$ cat src/rtl/cp0_irq_ctrl.sv
// cp0_irq_ctrl -- MIPS Coprocessor-0 for the M stage of the 5-stage core.
//
// Holds SR (12), Cause (13), EPC (14) and PRId (15), plus the optional
// Count (9) / Compare (11) timer. It raises int_req for an enabled external
// or timer interrupt, or for a pending M-stage exception, and
// captures BD/ExcCode/EPC on the following edge.
//
// Optional feature macro: CP0_TIMER_EN
//   defined   -> Count/Compare registers and timer interrupt ti on Cause.IP[15]
//   undefined -> regs 9/11 read 0, writes ignored, ti tied low
//
// Ports:
//   clk      rising-edge clock
//   reset    asynchronous active-low reset
//   a1       mfc0 read register number
//   a2       mtc0 write register number
//   din      mtc0 write data
//   we       mtc0 write enable
//   dout     combinational read data for a1
//   pc       M-stage instruction PC
//   bd       M-stage instruction is in a delay slot
//   exccode  merged M-stage exception code (0 = none)
//   hwint    level-sensitive external interrupt lines
//   exl_clr  eret in M stage
//   int_req  take exception/interrupt this cycle
//   epc      EPC register value
//   vec_pc   handler entry address (constant EXC_VEC)

module cp0_irq_ctrl #(
    parameter int unsigned NUM_HWINT = 6,
    parameter logic [31:0] PRID      = 32'h2025_0007,
    parameter logic [31:0] EXC_VEC   = 32'h0000_4180
) (
    input  logic                 clk,
    input  logic                 reset,
    input  logic [4:0]           a1,
    input  logic [4:0]           a2,
    input  logic [31:0]          din,
    input  logic                 we,
    output logic [31:0]          dout,
    input  logic [31:0]          pc,
    input  logic                 bd,
    input  logic [4:0]           exccode,
    input  logic [NUM_HWINT-1:0] hwint,
    input  logic                 exl_clr,
    output logic                 int_req,
    output logic [31:0]          epc,
    output logic [31:0]          vec_pc
);

    logic [7:0]  sr_im;        // SR[15:8]
    logic        sr_exl;
    logic        sr_ie;
    logic        cause_bd;
    logic [4:0]  cause_exc;
    logic [5:0]  ip_r;         // registered hwint, Cause[15:10]
    logic [31:0] epc_r;

    logic [5:0]  hw_ext;
    logic [5:0]  ip_eff;
    logic        ti;
    logic        irq;
    logic        exc;
    logic        wr_en;
    logic [31:0] epc_exc;
    logic [31:0] count_rd;
    logic [31:0] compare_rd;

    // Zero-extend the external lines to the full 6-bit IP field.
    always_comb begin
        hw_ext = '0;
        hw_ext[NUM_HWINT-1:0] = hwint;
    end

    assign ip_eff  = ip_r | {ti, 5'b0_0000};
    assign irq     = sr_ie & ~sr_exl & (|(ip_eff & sr_im[7:2]));
    assign exc     = (exccode != 5'd0) & ~sr_exl;
    assign int_req = irq | exc;
    // A trapping instruction must not commit its own mtc0.
    assign wr_en   = we & ~int_req;
    assign epc_exc = (bd ? (pc - 32'd4) : pc) & 32'hFFFF_FFFC;

    always_ff @(posedge clk or negedge reset) begin
        if (!reset) begin
            sr_im     <= '0;
            sr_exl    <= 1'b0;
            sr_ie     <= 1'b0;
            cause_bd  <= 1'b0;
            cause_exc <= '0;
            ip_r      <= '0;
            epc_r     <= '0;
        end else begin
            ip_r <= hw_ext;
            if (int_req) begin
                sr_exl    <= 1'b1;
                cause_bd  <= bd;
                cause_exc <= irq ? 5'd0 : exccode;
                epc_r     <= epc_exc;
            end else begin
                if (wr_en && a2 == 5'd12) begin
                    sr_im  <= din[15:8];
                    sr_exl <= din[1];
                    sr_ie  <= din[0];
                end
                if (wr_en && a2 == 5'd14) begin
                    epc_r <= din & 32'hFFFF_FFFC;
                end
                if (exl_clr) begin
                    sr_exl <= 1'b0;
                end
            end
        end
    end

`ifdef CP0_TIMER_EN
    logic [31:0] count_r;
    logic [31:0] compare_r;
    logic [31:0] count_nxt;

    assign count_nxt = (wr_en && a2 == 5'd9) ? din : count_r + 32'd1;

    // ti compares against the post-edge Count; a Compare write clears it and
    // takes precedence over a match in the same cycle.
    always_ff @(posedge clk or negedge reset) begin
        if (!reset) begin
            count_r   <= '0;
            compare_r <= '1;
            ti        <= 1'b0;
        end else begin
            count_r <= count_nxt;
            if (wr_en && a2 == 5'd11) begin
                compare_r <= din;
                ti        <= 1'b0;
            end else if (count_nxt == compare_r) begin
                ti <= 1'b1;
            end
        end
    end

    assign count_rd   = count_r;
    assign compare_rd = compare_r;
`else
    assign ti         = 1'b0;
    assign count_rd   = '0;
    assign compare_rd = '0;
`endif

    always_comb begin
        dout = '0;
        case (a1)
            5'd9:    dout = count_rd;
            5'd11:   dout = compare_rd;
            5'd12:   dout = {16'b0, sr_im, 6'b0, sr_exl, sr_ie};
            5'd13:   dout = {cause_bd, 15'b0, ip_eff, 3'b0, cause_exc, 2'b0};
            5'd14:   dout = epc_r;
            5'd15:   dout = PRID;
            default: dout = '0;
        endcase
    end

    assign epc    = epc_r;
    assign vec_pc = EXC_VEC;

endmodule

$ cat config.mk
export PLATFORM = ihp-sg13g2
export DESIGN_NAME = cp0_irq_ctrl
export DESIGN_NICKNAME = d
export VERILOG_FILES = /design/src/rtl/cp0_irq_ctrl.sv
export SDC_FILE = /design/constraint.sdc
export NUM_CORES = 1
export LEC_CHECK = 0
export BUFFER_PORTS_ARGS = -buffer_cell sg13g2_buf_2
export CAP_MARGIN = 20
export CELL_PAD_IN_SITES_DETAIL_PLACEMENT = 1
export CELL_PAD_IN_SITES_GLOBAL_PLACEMENT = 1
export CORE_ASPECT_RATIO = 0.7
export CORE_UTILIZATION = 36
export CTS_CLUSTER_SIZE = 7
export DETAILED_ROUTE_END_ITERATION = 12
export PLACE_DENSITY = 0.84
export SYNTH_ARGS = -nofsm -noshare
export SYNTH_HDL_FRONTEND = slang
export SYNTH_SLANG_ARGS = --single-unit
$ cat constraint.sdc
create_clock -name clk -period 1.2 [get_ports clk]
set_clock_uncertainty 0.1 [all_clocks]
set_input_delay 0.06 -clock clk [delete_from_list [all_inputs] [get_ports clk]]
set_output_delay 0.06 -clock clk [all_outputs]
set_load 0.005 [all_outputs]
# Yosys cells after proc, flatten, opt, wreduce, memory -nomap -nowiden
# Index checks and enable logic that the tools add are counted.
totals:
  ff_bits: 54
  input_bits: 90
  out_inout_bits: 97
  wordCells: 37
op_classes:
  n_addsub: 1
  eq_ne: 6
  mux: 8
  bitwise_logic: 8
  reduce_logical: 7
op_table:
  columns: ["cell", "count"]
  rows:
  - ["one-hot mux 32 bit (4 select lines)", 1]
  - ["two-way mux 32 bit", 3]
  - ["subtractor 32 x 3 -> 32 bit (second input constant)", 1]
  - ["equality test 5 x 4 -> 1 bit (second input constant)", 6]
  - ["AND 6 bit", 1]
  - ["OR reduction 6 bit", 1]
  - ["two-way mux 5 bit", 1]
  - ["nonzero test 5 bit", 1]
  - ["AND 1 bit", 4]
  - ["two-way mux 1 bit", 3]
  - ["nonzero test 3 bit", 1]
  - ["logical AND 1 bit", 2]
  - ["NOT 1 bit", 2]
  - ["AND reduction 2 bit", 1]
  - ["nonzero test 2 bit", 1]
  - ["bitwise OR 1 bit", 1]

# Longest topological paths before layout
# Gate-level depths: netlist (run 1).
logic_depth:
  word_depth: 10
  mapped_depth: 7
  mapped_depth_nobuf: 5

# Least setup slack after synthesis (run 1)
# Ideal clock, no wire load.
synth_path:
  path_type: "flip-flop to flip-flop"
  start: "reg sr_im[6]"
  end: "reg sr_ie"
  setup_time_ns: 0.118
  arrival_ns: 0.891
  required_time_ns: 0.982
  slack_ns: 0.091
  path_stages_with_launch: 8
  path_buffers: 2
  period_less_slack_ns: 1.109
  cell_sequence: "dfrbpq_1 a22oi_1 nand3_1 a22oi_1 buf_4 nand2_1 buf_2 mux2_1"
synth_between:
  elab_chain_cells: 8
synth_lines:
  columns: ["element", "line", "rtl"]
  rows:
  - ["from (decl)", "51", "logic [7:0] sr_im;"]
  - ["from (signal assigned)", "101", "sr_im <= din[15:8];"]
  - ["AND 6 bit (*)", "76", "assign irq = sr_ie & ~sr_exl & (|(ip_eff & sr_im[7:2]));"]
  - ["OR reduction 6 bit (*)", "76", null]
  - ["AND 1 bit (*)", "76", null]
  - ["bitwise OR 1 bit (*)", "78", "assign int_req = irq | exc;"]
  - ["NOT 1 bit (no line) (*)", null, null]
  - ["AND 1 bit", "80", "assign wr_en = we & ~int_req;"]
  - ["logical AND 1 bit", "100", "if (wr_en && a2 == 5'd12) begin"]
  - ["AND reduction 2 bit (no line) (*)", null, null]
  - ["to (signal assigned)", "103", "sr_ie <= din[0];"]
  - ["to (decl)", "53", "logic sr_ie;"]
# Every way passes the cells marked *; elsewhere a longest branch is shown, timed or not.
# A chain may end at the register's enable or synchronous reset.

# Worst setup path in the final report (run 1)
layout_path:
  start: "reg sr_im[5]"
  end: "reg epc_r[18] (netlist: epc[18])"
layout_between:
  elab_chain_cells: 8
  word_cells_on_any_way: 9
  cone_classes: "mux (1); bitwise (5); reduce/logical (3)"
layout_lines:
  columns: ["element", "line", "rtl"]
  rows:
  - ["AND 6 bit (*)", "76", null]
  - ["OR reduction 6 bit (*)", "76", null]
  - ["AND 1 bit (*)", "76", null]
  - ["bitwise OR 1 bit (*)", "78", null]
  - ["NOT 1 bit (no line)", null, null]
  - ["AND 1 bit", "80", null]
  - ["logical AND 1 bit", "105", "if (wr_en && a2 == 5'd14) begin"]
  - ["nonzero test 2 bit (no line)", null, null]
  - ["to (signal assigned)", "98", "epc_r <= epc_exc;"]
  - ["to (signal assigned)", "106", "epc_r <= din & 32'hFFFF_FFFC;"]
  - ["to (decl)", "57", "logic [31:0] epc_r;"]
# Marked as above.

==> results of run 1 <==
final timing paths:
kind	from	end	slack, ns	cells after the start
min	pc[2]	epc[2]	0.03	3
max	sr_im[5]	epc[18]	-0.11	9
min in group asynchronous	reset	epc[30]	0.05	1
min reg2reg	cause_exc[3]	cause_exc[3]	0.20	2
max in group asynchronous	reset	sr_im[3]	0.52	3
max reg2reg	sr_im[5]	epc[18]	-0.11	9
where the power goes:
part,internal [mW],switching [mW]
sequential,3.29,0.364
combinational,1.74,1.23
clock,0.563,0.456
total,5.60,2.05
cells by family after synthesis:
logic type,share of synthesized area
other,0.00234
XOR/XNOR,0.0608
flip-flops,0.410
multiplexers,0.137
AND/OR/NAND/NOR,0.216
AO/OA/AOI/OAI,0.0942
buffers and inverters,0.0797
critical path, stage by stage (launching register included):
cell and delay (ns):
dfrbpq_1 0.18, a22oi_1 0.14, nand3_1 0.13, a22oi_1 0.15, buf_2 0.12, buf_8 0.08, buf_16 0.07, buf_1 0.08
buf_8 0.08, o21ai_1 0.05
state kept, by name (all words and copies together) (netlist names):
register / cells
epc: 30
sr_im: 8
ip_r: 6
cause_exc: 5
cause_bd: 1
sr_exl: 1
sr_ie: 1
per-stage QoR:
step | instances | area [µm²] | TNS (ns)
2_1_floorplan | 429 | 6440 | 0
3_3_place_gp | 597 | 7970 | -1.08
3_5_place_dp | 597 | 7970 | -2.48
4_1_cts | 638 | 8770 | -1.15
5_1_grt | 643 | 9130 | -6.82
6_report | 643 | 9130 | -2.67
cells in the mapped netlist:
cell type  count  area, µm²
dfrbpq_1      52       2550
buf_1         48        348
mux2_1        47        853
nand2_1       47        341
o21ai_1       37        336
nor2_1        29        210
xnor2_1       23        334
a22oi_1       16        174
and2_1        15        136
nor4_1        11        120
nor3_1         9       81.6
a21oi_1        7       63.5
nor4_2         7        152
inv_1          6       32.7
nor2b_1        6       54.4
or2_1          6       54.4
buf_4          5       72.6
nand3_1        4       36.3
nand2b_1       3       27.2
nand3b_1       3       38.1
nand4_1        3       32.7
xor2_1         3       43.5
buf_2          2       18.1
a21o_1         1       12.7
buf_8          1       23.6
nand2_2        1       10.9
nor2b_2        1       12.7
nor3_2         1       16.3
or4_1          1       14.5
tiehi          1       7.26
tielo          1       7.26
layer usage:
layer	vias to the layer above	wire, µm	global-route usage
Metal5	-	0	0
Metal4	0	528	0.00284
Metal3	81	9610	0.159
Metal2	1769	11500	0.231
Metal1	1837	-	-
repair_timing:
item	4_1_cts	5_1_grt
setup endpoints to repair	44	55
hold buffers	20	0
setup buffers	8	8
pin swaps	3	9
endpoints found under the hold margin	20	0
gates resized for setup	26	39
cell type report:
type | instances | area share
multi-input cells | 281 | 0.352
repair buffers | 257 | 0.311
flip-flops and latches | 52 | 0.279
tie cells | 34 | 0.0270
clock buffers | 9 | 0.0232
inverters | 6 | 0.00497
clock inverters | 4 | 0.00238
==> impl_metrics.ini, run 1 <==
[drt]
dr.pass1.iters = 4
drt_iter0_drc = 233
dr_total_vias = 3687
wire_per_inst_um = 33.6
vias_per_cell = 5.73
antenna_left = 0
drt-total-wl_um = 21600
drc = 0

[placement]
pre_cts_ws_ns = -0.102
gp_congestion = 0.543
hpwl_um = 16500
portBuffers = 150

[finish]
fin_nets = 731
drive_gt1_frac = 0.344
syn_to_final_growth_pct = 47.0
mostFrequentLayoutCells = 157 x buf_2, 53 x buf_1, 52 x dfrbpq_1
multi_input_area_um2 = 3220
num_antenna_cells = 0
regArea_um2 = 2550
fillCellCount = 1150
utilization = 0.551
final_common_cell = buf_2

[sta]
drv_fanout = 0
setup_slack_ns = -0.105
timing.final.crit_share = 1.09
rsz0062_at_grt = yes
timing.hold.ws_ns = 0.0253
slew_viol_final = 0
hold_viol = 0
finalSetupViolations = 45
max_slew_margin = 0.906
finalCriticalPeriod_ns = 1.31
fmax_mhz = 766
worst_pin_slew_ns = 0.235

[grt]
grt_pass1_vias = 3831
grt_pass1_wl_um = 29900
overflow = 0
grt_max_degree = 9
antenna_found_initial = 0
grt.total_usage = 0.0963

[run]
cap_violations = 0

[floorplanning]
die_area_um2 = 27800
initial_core_util = 0.375
coreArea_um2 = 16600
ioPinCount = 187
tap_cells = 0
die_y_um = 145
die_w_um = 192
row_count = 28

[hold_path]
min_path_type = primary input to flop

[power_and_ir_drop]
total_power_mw = 7.65
peakVddDrop_mv = 11.7
p_leak_nw = 467
p_per_area_nw_per_um2 = 838

[logic_synthesis]
syn_inst = 397
ys_seq_area_frac = 0.410
ys_types = 31
yosys_warnings = 1
ys_ff_latch = 52
syn_area_per_cell_um2 = 15.6
syn-cell-area_um2 = 6210

[clock_tree]
tritoncts = built
clockRootBuffer = buf_8
clk_pin_slew_worst_paths_ns = 0.03
numCtsBuffers = 9
htreeDepth = 3
clkLatencyLatePin_ns = 0.18
clock-sinks = 52
cts_buffer_depth = 2

[run_status]
violations = negative setup slack
status = finished, violations left

[critical_path]
path_max_fanout = 6
path_class = flop to flop
crit_required_ns = 1.15
cp-end-kind = flop
setup.worst_path.start_class = flop
critPathArrivalTime_ns = 1.26
(Power assumes the default switching activity.)
==> inputs of run 2 (changes only) <==
- MAX_ROUTING_LAYER: not set -> Metal4
==> impl_metrics.ini, run 2 (same netlist as run 1, synthesis figures left out) <==
[grt]
overflow = 0
grt_max_degree = 9
antenna_found_initial = 0
grt_pass1_wl_um = 30000
grt_pass1_vias = 3868
grt.total_usage = 0.133

[finish]
postLayoutCellArea_um2 = 9140
num_antenna_cells = 0
fillCellCount = 1152
mostFrequentLayoutCells = 158 x buf_2, 52 x dfrbpq_1, 52 x buf_1
multi_input_area_um2 = 3220
regArea_um2 = 2550
largest_register_ff_count = 30
drive_gt1_frac = 0.347
fin_cells = 643
fin_nets = 731
syn_to_final_growth_pct = 47.1
final_common_cell = buf_2

[critical_path]
cp-end-kind = primary output
setup.worst_path.start_class = flop
crit_required_ns = 1.04
critPathArrivalTime_ns = 1.10
path_max_fanout = 6
path_class = flop to primary output

[sta]
timing.hold.ws_ns = 0.0263
setup_slack_ns = -0.0650
drv_fanout = 0
fmax_mhz = 791
finalCriticalPeriod_ns = 1.26
rsz0062_at_grt = yes
max_slew_margin = 0.906
finalSetupViolations = 43
hold_viol = 0
slew_viol_final = 0
timing.final.crit_share = 1.05
worst_pin_slew_ns = 0.236

[clock_tree]
cts_buffer_depth = 2
clockRootBuffer = buf_8
numCtsBuffers = 9
clk_pin_slew_worst_paths_ns = 0.03
clkLatencyLatePin_ns = 0.17
htreeDepth = 3
clock-sinks = 52
tritoncts = built

[floorplanning]
die_y_um = 145
die_area_um2 = 27800
ioPinCount = 187
tap_cells = 0
row_count = 28
coreArea_um2 = 16600
die_w_um = 192
initial_core_util = 0.375

[drt]
vias_per_cell = 5.67
drt-metal2-wl_um = 11400
dr.pass1.iters = 4
drt_iter0_drc = 210
drc = 0
dr_total_vias = 3645
wire_per_inst_um = 33.5
antenna_left = 0
metal3_wirelength_um = 9430
route.metal4.wl_um = 692
drt-total-wl_um = 21500

[run_status]
violations = negative setup slack
status = finished, violations left

[placement]
place_area_um2 = 7970
hpwl_um = 16500
portBuffers = 150
pre_cts_ws_ns = -0.102
gp_congestion = 0.679
dpl.cell_count = 597

[run]
cap_violations = 0

[power_and_ir_drop]
p_sw_mw = 2.07
p_leak_nw = 466
peakVddDrop_mv = 12.9
p_per_area_nw_per_um2 = 840
total_power_mw = 7.68
p_comb_frac = 0.390
seq_power_share = 0.477
clkPwrFrac = 0.133
p_int_mw = 5.60
switching_share = 0.270

[hold_path]
min_path_type = primary input to flop
run 2: cell count changes in the layout (fill, tap and decap cells not counted):
cell,change
buf_2,+1
nand2_1,-1
buf_1,-1
nand2_2,+1
run 2: per-layer routing:
metal / track usage / up-vias / share of wire
Metal1: - / 1836 / -
Metal2: 0.233 / 1733 / 0.53
Metal3: 0.157 / 76 / 0.44
Metal4: 0.00284 / 0 / 0.032
Metal5: - / - / 0
run 2: power by group through the flow:
stage | combinational (mW) | sequential [mW] | clock (mW)
2_1_floorplan | 1.05 | 3.55 | 0
3_3_place_gp | 1.88 | 3.63 | 0
3_5_place_dp | 1.95 | 3.65 | 0
4_1_cts | 2.37 | 3.64 | 1.02
5_1_grt | 3.20 | 3.72 | 1.10
6_report | 2.99 | 3.66 | 1.02
run 2: timing repair:
item | 4_1_cts | 5_1_grt
hold endpoints to repair | 20 | 0
pin swaps | 3 | 9
hold buffers | 20 | 0
resized for setup | 26 | 40
endpoints found under the setup margin | 44 | 55
setup buffers | 8 | 8
run 2: worst max-delay path: stages, from the launching register on:
cell      delay (ns)
dfrbpq_1        0.18
a22oi_1         0.12
nand3_1         0.14
a22oi_1         0.14
buf_2           0.12
buf_8           0.08
buf_16          0.07
inv_8           0.02
buf_8           0.06
run 2: worst paths after layout:
check	endpoint	slack, ns	depth (start not counted)	startpoint
min in group asynchronous	epc[30]	0.04	1	reset
max in group asynchronous	epc[18]	0.52	3	reset
setup reg to reg	epc[18]	-0.06	9	ip_r[1]
hold / removal	epc[2]	0.03	3	pc[2]
hold reg to reg	cause_exc[1]	0.20	2	cause_exc[1]
setup / recovery	int_req	-0.06	8	ip_r[1]
run 2: final cells by class:
class                      instances  share of cell area
sequential                        52               0.279
multi-input combinational        281               0.353
tie                               34              0.0270
timing repair buffer             257               0.311
inverter                           6             0.00496
clock inverter                     4             0.00238
clock buffer                       9              0.0232
run 2: per-stage QoR:
stage / TNS, ns / util
4_1_cts: -1.15 / 0.529
6_report: -1.48 / 0.552
3_3_place_gp: -1.08 / 0.481
5_1_grt: -6.57 / 0.552
2_1_floorplan: 0 / -
3_5_place_dp: -2.48 / 0.481
==> inputs of run 3 (changes only) <==
- CORE_MARGIN: not set -> 17
- CORE_UTILIZATION: 36 -> 33
- PLACE_DENSITY: 0.84 -> 0.81
- clock period: 1.2 -> 1.1 ns (I/O delays scaled with it)
==> impl_metrics.ini, run 3 (same netlist as run 1, synthesis figures left out) <==
[clock_tree]
tritoncts = built
cts_buffer_depth = 2
clock-sinks = 52
clkLatencyLatePin_ns = 0.18
clk_pin_slew_worst_paths_ns = 0.03
numCtsBuffers = 9
htreeDepth = 3
clockRootBuffer = buf_8

[finish]
num_antenna_cells = 0
largest_register_ff_count = 30
mostFrequentLayoutCells = 161 x buf_2, 73 x buf_1, 50 x dfrbpq_1
utilization = 0.520
syn_to_final_growth_pct = 50.1
fin_nets = 757
final_common_cell = buf_2
fin_cells = 669
drive_gt1_frac = 0.351

[sta]
setup_slack_ns = -0.243
slew_viol_final = 0
rsz0062_at_grt = yes
finalSetupViolations = 47
worst_pin_slew_ns = 0.238
max_slew_margin = 0.905
finalSetupTns_ns = -9.49
hold_viol = 0
timing.final.crit_share = 1.22
finalCriticalPeriod_ns = 1.34
fmax_mhz = 745
drv_fanout = 0

[critical_path]
setup.worst_path.start_class = flop
cp-end-kind = flop
path_class = flop to flop
critPathArrivalTime_ns = 1.30
crit_required_ns = 1.06
path_max_fanout = 4

[placement]
gp_congestion = 0.670
dpl.cell_count = 626
hpwl_um = 16800
portBuffers = 150
pre_cts_ws_ns = -0.317

[power_and_ir_drop]
peakVddDrop_mv = 7.79
p_leak_nw = 540
p_per_area_nw_per_um2 = 886

[hold_path]
min_path_type = primary input to flop

[run]
cap_violations = 0

[floorplanning]
row_count = 29
die_w_um = 198
die_y_um = 149
coreArea_um2 = 17900
initial_core_util = 0.346
ioPinCount = 187
die_area_um2 = 29500
tap_cells = 0

[drt]
dr_total_vias = 3667
wire_per_inst_um = 31.4
dr.pass1.iters = 4
vias_per_cell = 5.48
drt-total-wl_um = 21000
drt_iter0_drc = 243
drc = 0
antenna_left = 0

[grt]
grt.total_usage = 0.127
overflow = 0
grt_pass1_vias = 3973
grt_max_degree = 9
grt_pass1_wl_um = 30100
antenna_found_initial = 0

[run_status]
status = finished, violations left
violations = negative setup slack
==> run 3: stage by stage <==
| stage | cell area (µm²) | total power [mW] | hold WS, ns |
|---|---|---|---|
| final | 9330 | 8.26 | 0.00681 |
| after global routing | 9330 | 8.69 | 0.0108 |
| after CTS | 9100 | 7.89 | 0.00521 |
| after detailed placement | 8270 | 6.21 | 0.0467 |
| after global placement | 8270 | 6.10 | 0.0482 |
| after floorplan | 6450 | 5.02 | -0.0128 |
==> run 3: area by class of cell <==
| class | count | area [µm²] |
|---|---|---|
| fill | 1261 | 8620 |
| multi-input combinational | 281 | 3230 |
| timing repair buffer | 283 | 3030 |
| sequential | 52 | 2550 |
| tie | 34 | 247 |
| clock buffer | 9 | 212 |
| inverter | 6 | 38.1 |
| clock inverter | 4 | 21.8 |
==> run 3: routing by layer <==
| layer | vias up | wire length, µm | GRT usage |
|---|---|---|---|
| Metal1 | 1887 | - | - |
| Metal2 | 1725 | 11800 | 0.233 |
| Metal3 | 55 | 8820 | 0.140 |
| Metal4 | 0 | 331 | 0.00230 |
| Metal5 | - | 0 | - |
==> run 3: what timing repair did <==
action | 4_1_cts | 5_1_grt
pin swaps | 4 | 9
setup buffers | 8 | 6
gates cloned | 0 | 0
endpoints found under the hold margin | 17 | 0
gates resized for setup | 38 | 23
setup endpoints to repair | 47 | 58
hold buffers | 17 | 0
==> run 3: power by group <==
part | internal, mW | total (mW) | switching [mW]
Clock | 0.614 | 1.11 | 0.498
Sequential | 3.59 | 3.98 | 0.387
Combinational | 1.85 | 3.17 | 1.32
==> run 3: path summary, 6_finish.rpt <==
check | startpoint | to | slack (ns) | depth (start not counted)
hold / removal | pc[31] | epc[31] | 0.007 | 3
setup / recovery | sr_im[6] | sr_im[4] | -0.24 | 7
hold reg to reg | cause_exc[2] | cause_exc[2] | 0.19 | 2
min in group asynchronous | reset | sr_im[0] | 0.04 | 1
max in group asynchronous | reset | ip_r[2] | 0.50 | 3
setup reg to reg | sr_im[6] | sr_im[4] | -0.24 | 7
==> run 3: critical path, cell delays in order, from the launching register on <==
cell and delay [ns]:
dfrbpq_1 0.18, a22oi_1 0.13, nand3_1 0.18, a22oi_1 0.15, buf_2 0.14, nand2_2 0.08
buf_4 0.12, mux2_1 0.14
